**config.mk**
```make
export PLATFORM = ihp-sg13g2
export DESIGN_NAME = alu_arbiter
export DESIGN_NICKNAME = d
export VERILOG_FILES = /design/src/rtl/alu_arbiter.sv
export SDC_FILE = /design/constraint.sdc
export NUM_CORES = 1
export LEC_CHECK = 0
export BUFFER_PORTS_ARGS = -buffer_cell sg13g2_buf_4
export CORE_UTILIZATION = 43
export CTS_BUF_LIST = sg13g2_buf_8
export CTS_CLUSTER_SIZE = 8
export DETAILED_ROUTE_END_ITERATION = 10
export GPL_ROUTABILITY_DRIVEN = 0
export PLACE_DENSITY = 0.9
export SLEW_MARGIN = 20
export SYNTH_ARGS = -nofsm -noshare
export SYNTH_HDL_FRONTEND = slang
export SYNTH_SLANG_ARGS = --single-unit
```
**constraint.sdc**
```tcl
create_clock -name clk -period 2.4 [get_ports clk]
set_input_delay 0.24 -clock clk [delete_from_list [all_inputs] [get_ports clk]]
set_output_delay 0.24 -clock clk [all_outputs]
set_load 0.02 [all_outputs]
```
**src/rtl/alu_arbiter.sv**
```systemverilog
// Round-robin arbiter that lends one shared combinational ALU to NUM_REQ requesters
// and returns the registered result and flags to whoever was granted.
module alu_arbiter #(
  parameter int NUM_REQ = 2
) (
  input  logic                    clk,
  input  logic                    rst,
  input  logic [NUM_REQ-1:0]      req_valid,
  output logic [NUM_REQ-1:0]      req_ready,
  input  logic [4*NUM_REQ-1:0]    req_op,
  input  logic [32*NUM_REQ-1:0]   req_a,
  input  logic [32*NUM_REQ-1:0]   req_b,
  output logic [NUM_REQ-1:0]      rsp_valid,
  input  logic [NUM_REQ-1:0]      rsp_ready,
  output logic [31:0]             rsp_c,
  output logic                    rsp_zero,
  output logic                    rsp_lt,
  output logic                    rsp_slt,
  output logic [3:0]              alu_operation,
  output logic [31:0]             alu_a,
  output logic [31:0]             alu_b,
  input  logic [31:0]             alu_c,
  input  logic                    zero,
  input  logic                    less_than,
  input  logic                    signed_less_than
);

  localparam int ID_W = $clog2(NUM_REQ);

  typedef enum logic {IDLE, RESP} state_t;

  state_t              state, state_nxt;
  logic [ID_W-1:0]     last;
  logic [ID_W-1:0]     gnt_id;
  logic [ID_W-1:0]     idx;
  logic                gnt_any;
  logic [NUM_REQ-1:0]  gnt_oh;
  logic                start;
  logic                done;

  // Walk from furthest to nearest so the nearest valid after `last` wins.
  always_comb begin
    gnt_any = 1'b0;
    gnt_id  = '0;
    idx     = '0;
    for (int k = NUM_REQ; k >= 1; k--) begin
      idx = ID_W'((int'(last) + k) % NUM_REQ);
      if (req_valid[idx]) begin
        gnt_any = 1'b1;
        gnt_id  = idx;
      end
    end
  end

  assign gnt_oh = gnt_any ? (NUM_REQ'(1) << gnt_id) : '0;

  always_comb begin
    state_nxt     = state;
    req_ready     = '0;
    alu_operation = 4'b0000;
    alu_a         = '0;
    alu_b         = '0;
    start         = 1'b0;
    done          = 1'b0;
    case (state)
      IDLE: begin
        if (gnt_any) begin
          req_ready     = gnt_oh;
          alu_operation = req_op[4*gnt_id +: 4];
          alu_a         = req_a[32*gnt_id +: 32];
          alu_b         = req_b[32*gnt_id +: 32];
          start         = 1'b1;
          state_nxt     = RESP;
        end
      end
      RESP: begin
        // Only the owner's rsp_ready matters since rsp_valid is one-hot.
        if (|(rsp_valid & rsp_ready)) begin
          done      = 1'b1;
          state_nxt = IDLE;
        end
      end
      default: state_nxt = IDLE;
    endcase
  end

  always_ff @(posedge clk or posedge rst) begin
    if (rst) state <= IDLE;
    else     state <= state_nxt;
  end

  // ALU output capture stage
  always_ff @(posedge clk or posedge rst) begin
    if (rst) begin
      rsp_valid <= '0;
      last      <= ID_W'(NUM_REQ - 1);
      rsp_c     <= '0;
      rsp_zero  <= 1'b0;
      rsp_lt    <= 1'b0;
      rsp_slt   <= 1'b0;
    end else if (start) begin
      rsp_valid <= gnt_oh;
      last      <= gnt_id;
      rsp_c     <= alu_c;
      rsp_zero  <= zero;
      rsp_lt    <= less_than;
      rsp_slt   <= signed_less_than;
    end else if (done) begin
      rsp_valid <= '0;
    end
  end

endmodule

```
Yosys cells after proc, flatten, opt, wreduce, memory -nomap -nowiden:

Cells that the tools add are included.

* reduce and logical (&&, ||, !) cells: 2
* equal/unequal tests: 0
* multipliers: 0
* magnitude comparators: 2
* mux-type cells: 25
* add/subtract/negate cells: 2
* bitwise gates (word level): 2
* shift-type cells: 4
* div/mod/pow operators: 0

Operators by type and width (number)
* $mux W32: 4
* $shiftx A64 B7 Y32: 2
* $mux W1: 13
* $mux W2: 5
* $mux W4: 2
* $shiftx A8 B4 Y4: 1
* $lt A1 B2 Y1 const B: 2
* $add A1 B1 Y1 const B: 2
* $and A2 B2 Y2: 1
* $pmux W1 S2: 1
* $reduce_bool A2 Y1: 1
* $reduce_or A2 Y1: 1
* $shl A1 B1 Y2 const A: 1
* $not A1 Y1: 1

* logic and storage cells: 44
* memory bits (writable): 0
* register bits: 39
* bits in read-only memories: 0
* bits in latches: 0
* bits of input ports: 177
* output and inout port bits: 107
* memories: 0

Logic depth before layout (Yosys ltp):

Gate-level depths: netlist of run 1.

* depth after elaboration: 9
* depth in mapped cells: 6
* gate-level depth less buffers: 4

Least setup slack after synthesis of run 1:

No wires, ideal clock.

* kind: input -> output
* start: input port req_valid[1]
* end: output port alu_b[15]
* stages on the path: 6
* arrival: 0.793 ns
* data required time: 2.160 ns
* path buffers: 3
* setup slack: 1.367 ns
* path through: nand2_1 > nand3_1 > buf_4 > buf_8 > buf_8 > o21ai_1

* cells in the longest elaborated chain, start to end: 7
* elaborated cells on any way between the ends: 11

Ends and longest elaborated chain
* from (decl): line 8 `input logic [NUM_REQ-1:0] req_valid,`
* $mux W1 (implied by the code) (2 in a row): line 48 `if (req_valid[idx]) begin`
* $mux W1 (2 in a row): line 48
* $shiftx A64 B7 Y32: line 71 `alu_b = req_b[32*gnt_id +: 32];`
* $mux W32 (*): line 67 `if (gnt_any) begin`
* $mux W32 (*): line 65 `case (state)`
* to (decl): line 21 `output logic [31:0] alu_b,`

Every way passes the cells marked *; elsewhere a longest branch is shown, timed or not. The select of a mux whose other input is x is not followed.

Worst setup path after layout of run 1:

* start: register state
* end: output port alu_a[23]

* cells in the longest elaborated chain, start to end: 1

Ends and longest elaborated chain
* from (decl): line 32 `state_t state, state_nxt;`
* from (signal assigned): line 89 `else state <= state_nxt;`
* $mux W32: line 65
* to (decl): line 20 `output logic [31:0] alu_a,`

Every way passes these cells.

==> impl_metrics.yaml, run 1 <==
logic_synthesis:
  yosys_warnings: 1
  total_nets_after_synthesis: 506
  netlist_instances: 329
  post_synth_num_cell_types: 18
  yosys.area.top_type_share_pct: 39.66
  ys_top_cells_by_area: "sg13g2_dfrbpq_1 (40%), sg13g2_o21ai_1 (14%), sg13g2_mux2_1 (13%)"
  synth.ff_latch_count: 39
  synthDominantAreaCellType: "sg13g2_dfrbpq_1"
  syn-cell-area_sq_mm: 0.004817
  synth_area_per_cell_sq_um: 14.64
  synth.yosys.seq_area_share_pct: 39.66
floorplan:
  rows: 27
  coreArea_sq_mm: 0.01073
  die_width_microns: 140.8
  initial_core_util_pct: 44.90
  tap_cells: 0
  pin_count: 284
  die_area_sq_mm: 0.01984
  die_height_microns: 140.8
placement:
  placement.io_buffers: 283
  hpwlAfterDp_microns: 17740
final_layout:
  insertedDiodeCount: 0
  finish.net_count: 815
  most_common_library_cell_in_the_layout_ignoring_fill_and_taps: "sg13g2_buf_4"
  area_growth_pct: 86.74
  layout-drive-gt1-share_pct: 46.31
  layout.cells.most_common_list: "sg13g2_buf_4 (283), sg13g2_o21ai_1 (73), sg13g2_inv_1 (73)"
clocking:
  post-cts-setup-buffers: 0
  clock_sink_count: 39
  insertion_delay_ns: 0.17
  post_cts.resized_instances: 0
  clockBufferDepth: 2
  cts_tree: "done"
  clkSlewWorstSetupHoldPaths_ns: 0.03
  cts_root_buf: "sg13g2_buf_8"
  cts_htree_levels: 3
  tritoncts.num_buffers: 9
  cts_hold_buffers: 0
setup_path:
  ff2ff_path_depth: 5
  critPathLaunchType: "register"
  timing.critical_path.required_ns: 2.16
  critPathMaxFanout: 8
  cell_chain_of_the_critical_path: "inv_4 > nand3_1 > buf_2 > buf_1 > buf_1 > o21ai_1 > buf_4"
  timing.reg2reg.setup_slack_ns: 1.15
  cp_num_buf_inv: 5
  crit_arrival_ns: 1.41
  worst_r2r_endpoint: "rsp_zero"
  critical_path_class: "reg2out"
  critPathMaxStageDelay_ns: 0.23
  cpLargestDelayFamily: "buffers and inverters"
  regToRegStartpoint: "state"
  crit_slowest_cell: "sg13g2_dfrbpq_1"
  critical-path-top-cell-by-count: "sg13g2_buf_1"
  critical_path.endpoint_type: "primary output"
  worstSetupPathDepth: 7
sta:
  worst_slew_pin_tran_ns: 0.3655
  fanout_violations: 0
  totalNegativeSetupSlack_ns: 0
  rsz0062_at_grt: "no"
  finalMaxSlewViolations: 0
  final_setup_violation_count: 0
  max_slew_margin_pct: 85.42
  hold_viol: 0
  final.min_clock_period_ns: 1.655
  fin_skew_ns: 0.002036
  maxClockFrequency_mhz: 604.2
  final_period_util_pct: 68.96
routing:
  detailedRoute.firstIterationViolations: 293
  route.final.wire_length_microns: 19900
  drt_pass1_iterations: 4
  drt-vias-per-instance: 5.383
  routedWlPerCell_microns: 31.24
  remaining_drc_errors: 0
  vias: 3429
  final_ant_viol_nets: 0
power_and_ir_drop:
  max-vdd-ir-drop_mv: 7.369
  p_int_w: 0.002591
  p_sw_w: 0.001231
  power.static_leakage_nw: 218.1
  seq_power_share_pct: 38.1
  fin_total_pwr_w: 0.003822
  power.clock.fraction_pct: 11.5
  power.combinational.fraction_pct: 50.4
  power.share.switching_pct: 32.19
  power.density_cell_area_mw_per_mm2: 424.9
hold_path:
  hold_start: "alu_c[0]"
  worstHoldEndpoint: "rsp_c[0]"
  holdPathStages: 2
  type_of_the_most_critical_hold_path: "in2reg"
status:
  status: "complete, no violations"
global_route:
  first_global_vias: 3527
  grt_remaining_overflow: 0
  pin_count_of_the_biggest_net_entering_global_routing: 9
  grt_first_pass_wirelength_microns: 28620
  antenna_found_initial: 0
  grt_use_total_pct: 13.43
flow_run:
  number_of_violations_of_the_max_capacitance_limit: 0
-- flip-flops by register name, summed over array words and instances, names as in the netlist --
| name | cells |
|---|---|
| rsp_c | 32 |
| rsp_zero | 1 |
| state | 1 |
| rsp_slt | 1 |
| last | 1 |
| rsp_lt | 1 |
| rsp_valid | 2 |
-- synthesized netlist by cell type --
cell,count
sg13g2_buf_4,2
sg13g2_buf_8,6
sg13g2_nor2b_2,1
sg13g2_buf_16,3
sg13g2_mux2_1,35
sg13g2_buf_2,17
sg13g2_dfrbpq_1,39
sg13g2_nand4_1,1
sg13g2_nor2_1,1
sg13g2_nand2b_1,1
sg13g2_inv_4,1
sg13g2_a21oi_1,1
sg13g2_nand3_1,69
sg13g2_a21o_1,3
sg13g2_o21ai_1,73
sg13g2_inv_1,72
sg13g2_and2_1,2
sg13g2_nand2_1,2
-- area by class of cell --
class	instances	area [sq um]
clock inverters	1	5.443
multi-input cells	189	2043
inverters	73	402.8
flip-flops and latches	39	1911
fillers	385	1733
repair buffers	326	4422
clock buffers	9	212.3
-- power groups by stage --
stage / combinational [W] / clock [W] / sequential, W
2_1_floorplan: 0.000864 / 0 / 0.00160
3_5_place_dp: 0.00192 / 0 / 0.00146
3_3_place_gp: 0.00189 / 0 / 0.00144
5_1_grt: 0.00204 / 0.000471 / 0.00148
4_1_cts: 0.00193 / 0.000442 / 0.00146
6_report: 0.00193 / 0.000440 / 0.00146
-- metal layers --
layer | wire, microns | global-route usage, %
Metal5 | 0 | 0
Metal4 | 489 | 0
Metal3 | 9776 | 22.84
Metal2 | 9631 | 31.85
-- logic make-up after synthesis --
logic type	Yosys count	synth area share, %
multiplexers	35	13.18
AND/OR/NAND/NOR	77	14.50
buffers and inverters	101	17.93
flip-flops	39	39.66
AO/OA/AOI/OAI	77	14.73
-- worst max-delay path by stage --
stage                 start   endpoint  slack [ns]
5_1_grt               state  alu_a[23]        0.61
6_report              state  alu_a[23]        0.75
3_3_place_gp   req_valid[1]  alu_a[16]        0.92
4_1_cts               state  alu_a[23]        0.75
2_1_floorplan           rst       last        1.27
3_5_place_dp   req_valid[1]  alu_a[23]        0.87
-- per-stage QoR --
stage | hold WS, ns | utilization, % | setup slack (ns) | cells | cell area, sq um
CTS | 0.2610 | 83.85 | 0.7543 | 637 | 8996
floorplan | 0.2996 | - | 1.273 | 329 | 4817
global placement | 0.3118 | 81.82 | 0.9167 | 627 | 8778
global route | 0.2592 | 83.85 | 0.6095 | 637 | 8996
finish | 0.2649 | 83.85 | 0.7450 | 637 | 8996
detailed placement | 0.3138 | 81.82 | 0.8664 | 627 | 8778
-- worst register-to-register path, delay by kind of cell (launching register included) --
kind	cells	stage delay [ns]
AOI/OAI and AO/OA	1	0.15
muxes	1	0.20
buffers and inverters	3	0.53
DFF	1	0.25
Note: power is estimated with default switching activity, not from simulation.
==> run 2, diff against run 1 <==
- CORE_UTILIZATION: 43 -> 40
- PLACE_DENSITY: 0.9 -> 0.84
- clock period: 2.4 -> 1.6 ns (I/O delays scaled with it)
==> run 2 against run 1 <==
  * Total power grew 50%
  * Highest routed layer is now Metal5
  * Clock-buffer cell count is the same
  * Cell count grew 1.1%
  * Flip-flop and latch count is the same
  * Utilization shrank 5.5 points
  * Largest power group unchanged
  * First-iteration DRC count shrank 26%
  * Clock power grew 48%
==> impl_metrics.yaml, run 2 (synthesis gave the netlist of run 1 again) <==
global_route:
  first_global_vias: 3561
  pin_count_of_the_biggest_net_entering_global_routing: 9
  grt_remaining_overflow: 0
  grt_first_pass_wirelength_microns: 28020
  grt_use_total_pct: 12.18
  antenna_found_initial: 0
floorplan:
  coreArea_sq_mm: 0.01158
  rows: 28
  die_width_microns: 144.7
  initial_core_util_pct: 41.59
  die_height_microns: 144.7
  tap_cells: 0
  pin_count: 284
  die_area_sq_mm: 0.02095
clocking:
  cts_root_buf: "sg13g2_buf_8"
  clock_sink_count: 39
  cts_tree: "done"
  insertion_delay_ns: 0.17
  post_cts.resized_instances: 0
  cts_hold_buffers: 0
  clockBufferDepth: 2
  tritoncts.num_buffers: 9
  clkSlewWorstSetupHoldPaths_ns: 0.03
  post-cts-setup-buffers: 0
  cts_htree_levels: 3
placement:
  hpwlAfterDp_microns: 17130
  post_place_cell_area_sq_mm: 0.008860
  placement.io_buffers: 283
setup_path:
  timing.critical_path.required_ns: 1.44
  crit_arrival_ns: 1.23
  critical_path.startpoint: "last"
  critPathMaxFanout: 8
  critical_path_class: "reg2out"
  critical_path.endpoint_type: "primary output"
  critPathLaunchType: "register"
  regToRegStartpoint: "last"
sta:
  final_setup_violation_count: 0
  totalNegativeSetupSlack_ns: 0
  final.min_clock_period_ns: 1.395
  maxClockFrequency_mhz: 716.9
  hold_viol: 0
  fanout_violations: 0
  worst_slew_pin_tran_ns: 0.3507
  max_slew_margin_pct: 86.01
  fin_skew_ns: 0.002119
  rsz0062_at_grt: "no"
  final_period_util_pct: 87.18
  finalMaxSlewViolations: 0
final_layout:
  largest_register_ff_count: 32
  top_regs: "rsp_c (32), rsp_valid (2)"
  area_growth_pct: 88.44
  layout.cells.most_common_list: "sg13g2_buf_4 (283), sg13g2_o21ai_1 (73), sg13g2_inv_1 (73)"
  top_register: "rsp_c"
  postLayoutCoreUtil_pct: 78.37
  final_cell_area_sq_mm: 0.009077
  insertedDiodeCount: 0
  finish.net_count: 822
  most_common_library_cell_in_the_layout_ignoring_fill_and_taps: "sg13g2_buf_4"
  layout-drive-gt1-share_pct: 47.20
status:
  status: "complete, no violations"
routing:
  route.final.wire_length_microns: 19020
  final_ant_viol_nets: 0
  drt_pass1_iterations: 4
  remaining_drc_errors: 0
  vias: 3348
  routedWlPerCell_microns: 29.53
  detailedRoute.firstIterationViolations: 216
  drt-vias-per-instance: 5.199
flow_run:
  number_of_violations_of_the_max_capacitance_limit: 0
hold_path:
  hold_start: "signed_less_than"
  type_of_the_most_critical_hold_path: "in2reg"
power_and_ir_drop:
  fin_total_pwr_w: 0.005731
  max-vdd-ir-drop_mv: 9.624
  power.static_leakage_nw: 261.9
  power.density_cell_area_mw_per_mm2: 631.3
[run 2: cell types whose count changed in the layout (fill, tap and decap cells not counted)]
cell / change
sg13g2_buf_2: +8
sg13g2_buf_1: -2
sg13g2_buf_8: +1
[run 2: final timing paths]
check,slack (ns),end,cells past startpoint
worst max-delay path,0.21,alu_a[26],6
worst min-delay path,0.19,rsp_slt,2
worst max register to register,0.54,rsp_valid[1],5
worst min register to register,0.32,rsp_c[8],1
max in group asynchronous,0.89,rsp_c[8],4
min in group asynchronous,0.21,rsp_c[5],2
[run 2: cell type report]
cell class	count	area [sq um]
timing repair buffer	333	4503
fill	483	2506
multi-input combinational	189	2043
sequential	39	1911
inverter	73	402.8
clock buffer	9	212.3
clock inverter	1	5.443
[run 2: metrics by stage]
stage                     hold slack, ns  cells  setup slack [ns]
final                             0.1864    644            0.2050
after global routing              0.1766    644           0.06758
after CTS                         0.1782    644            0.2067
after detailed placement          0.3129    634            0.3605
after global placement            0.3120    634            0.3898
after floorplan                   0.2912    329            0.5535
[run 2: worst max-delay path, stage by stage, from the launching register on]
cell and delay (ns):
sg13g2_dfrbpq_1 0.19, sg13g2_nand2b_1 0.19, sg13g2_buf_2 0.17, sg13g2_buf_1 0.17
sg13g2_nand3_1 0.14, sg13g2_o21ai_1 0.07, sg13g2_buf_4 0.13
[run 2: layer usage]
| metal | share of wire (%) | wire, microns | global-route usage [%] |
|---|---|---|---|
| Metal2 | 48 | 9074 | 28.45 |
| Metal3 | 50 | 9468 | 21.09 |
| Metal4 | 2.2 | 415 | 0 |
| Metal5 | 0.31 | 58 | 0 |
[run 2: power breakdown]
part / internal, W / switching, W / total (W)
sequential: 0.00199 / 0.000185 / 0.00217
clock: 0.000414 / 0.000237 / 0.000651
combinational: 0.00152 / 0.00139 / 0.00291
==> run 3, diff against run 2 <==
- BUFFER_PORTS_ARGS: -buffer_cell sg13g2_buf_4 -> unset
- CORE_UTILIZATION: 40 -> 55
- DONT_BUFFER_PORTS: unset -> 1
- PLACE_DENSITY: 0.84 -> 0.73
- TNS_END_PERCENT: unset -> 10
==> run 3 against run 2 <==
  * Critical path type unchanged
  * Critical path depth is 1 lower
  * Hold slack worse by 0.065 ns
  * Register-to-register slack hardly changed
  * Worst setup slack better by 0.075 ns
  * Critical endpoint is now alu_a[13]
  * First-iteration DRC count is 18% lower
  * Via count is 27% lower
  * Clock skew hardly changed
  * Clock-buffer cell count stayed put
  * Clock power is 1% higher
==> impl_metrics.yaml, run 3 (synthesis gave the netlist of run 1 again) <==
floorplan:
  die_width_microns: 128.6
  coreArea_sq_mm: 0.008448
  tap_cells: 0
  die_area_sq_mm: 0.01653
  initial_core_util_pct: 57.02
  rows: 24
  die_height_microns: 128.6
  pin_count: 284
clocking:
  clock_sink_count: 39
  insertion_delay_ns: 0.16
  post-cts-setup-buffers: 0
  post_cts.resized_instances: 0
  cts_root_buf: "sg13g2_buf_8"
  cts_htree_levels: 3
  clkSlewWorstSetupHoldPaths_ns: 0.03
  clockBufferDepth: 2
  cts_hold_buffers: 0
  tritoncts.num_buffers: 9
  cts_tree: "done"
global_route:
  grt_use_total_pct: 10.60
  first_global_vias: 2348
  grt-busiest-layer: "Metal2"
  pin_count_of_the_biggest_net_entering_global_routing: 9
  grt_first_pass_wirelength_microns: 18660
  grt_remaining_overflow: 0
  antenna_found_initial: 0
  gr-usage-metal3_pct: 16.67
  grt_util_metal2_pct: 26.75
  globalRoutemetal4Util_pct: 0.1732
routing:
  metal4_wirelength_microns: 538
  routedWlPerCell_microns: 37.51
  metal3WireLength_microns: 6226
  remaining_drc_errors: 0
  route.final.wire_length_microns: 13430
  vias: 2431
  detailedRoute.firstIterationViolations: 177
  drt_pass1_iterations: 4
  final_ant_viol_nets: 0
  metal2_length_microns: 6645
  drt-vias-per-instance: 6.791
sta:
  totalNegativeSetupSlack_ns: 0
  hold_viol: 0
  fanout_violations: 0
  final_period_util_pct: 82.53
  finalWorstSetupSlack_ns: 0.2796
  finalMaxSlewViolations: 0
  rsz0062_at_grt: "no"
  final_setup_violation_count: 0
  worst_slew_pin_tran_ns: 0.3793
  final.min_clock_period_ns: 1.320
  fin_skew_ns: 0.002240
  maxClockFrequency_mhz: 757.3
  max_slew_margin_pct: 84.87
final_layout:
  layout-drive-gt1-share_pct: 4.469
  insertedDiodeCount: 0
  finish.net_count: 536
  multi_input_area_sq_mm: 0.002043
  largest_register_ff_count: 32
  num-fill-cells: 442
  area_growth_pct: 2.749
  final-seq-area_sq_mm: 0.001911
  top_regs: "rsp_c (32), rsp_valid (2)"
  top_register: "rsp_c"
  layout.cells.most_common_list: "sg13g2_o21ai_1 (73), sg13g2_inv_1 (73), sg13g2_nand3_1 (69)"
setup_path:
  critPathLaunchType: "register"
  regToRegStartpoint: "state"
  timing.critical_path.required_ns: 1.44
  worst_r2r_endpoint: "rsp_c[4]"
  timing.reg2reg.setup_slack_ns: 0.53
  crit_arrival_ns: 1.16
  critical_path.endpoint_type: "primary output"
  ff2ff_path_depth: 5
  critPathMaxFanout: 8
  critical_path_class: "reg2out"
hold_path:
  worstHoldEndpoint: "rsp_c[3]"
  hold_start: "alu_c[3]"
  type_of_the_most_critical_hold_path: "in2reg"
  holdPathStages: 1
power_and_ir_drop:
  power.static_leakage_nw: 248.6
  power.density_cell_area_mw_per_mm2: 913.7
  max-vdd-ir-drop_mv: 9.090
placement:
  placement.io_buffers: 0
  dpl_worst_slack_ns: 0.4381
  hpwlAfterDp_microns: 11740
status:
  status: "complete, no violations"
flow_run:
  number_of_violations_of_the_max_capacitance_limit: 0
-- run 3: final cells by class --
type / instances / area share [%]
clock buffers: 9 / 4.289
clock inverters: 1 / 0.1100
inverters: 73 / 8.138
multi-input cells: 189 / 41.28
flip-flops and latches: 39 / 38.60
repair buffers: 47 / 7.588
-- run 3: worst max path at each step --
| stage | startpoint | endpoint | slack [ns] | cells past startpoint |
|---|---|---|---|---|
| 6_report | state | alu_a[13] | 0.28 | 5 |
| 5_1_grt | state | alu_b[11] | 0.15 | 5 |
| 4_1_cts | state | alu_b[11] | 0.25 | 5 |
| 3_5_place_dp | state | alu_a[13] | 0.44 | 5 |
| 3_3_place_gp | state | alu_a[13] | 0.47 | 5 |
| 2_1_floorplan | rst | last | 0.55 | 1 |
-- run 3: layer usage --
metal / part of all wire [%] / vias up
Metal1: - / 1173
Metal2: 49 / 1146
Metal3: 46 / 108
Metal4: 4.0 / 4
Metal5: 0.12 / -
-- run 3: worst max-delay path, stage by stage (launching register included) --
cell and delay (ns):
sg13g2_dfrbpq_1 0.23, sg13g2_inv_4 0.05, sg13g2_nand3_1 0.11, sg13g2_buf_1 0.16, sg13g2_buf_1 0.17, sg13g2_o21ai_1 0.27
-- run 3: where the power goes --
part / switching [W] / internal [W] / total (W)
sequential: 0.000511 / 0.00199 / 0.00250
clock: 0.000244 / 0.000414 / 0.000659
combinational: 0.000812 / 0.000551 / 0.00136
-- run 3: through the flow --
step                area, sq um  hold slack [ns]  instances  power (W)  utilization (%)
floorplan                  4817           0.2912        329   0.003695                -
global placement           4732           0.2921        348   0.003840            56.01
detailed placement         4732           0.2923        348   0.003867            56.01
CTS                        4950           0.1144        358   0.004547            58.59
global route               4950           0.1043        358   0.004730            58.59
finish                     4950           0.1215        358   0.004522            58.59
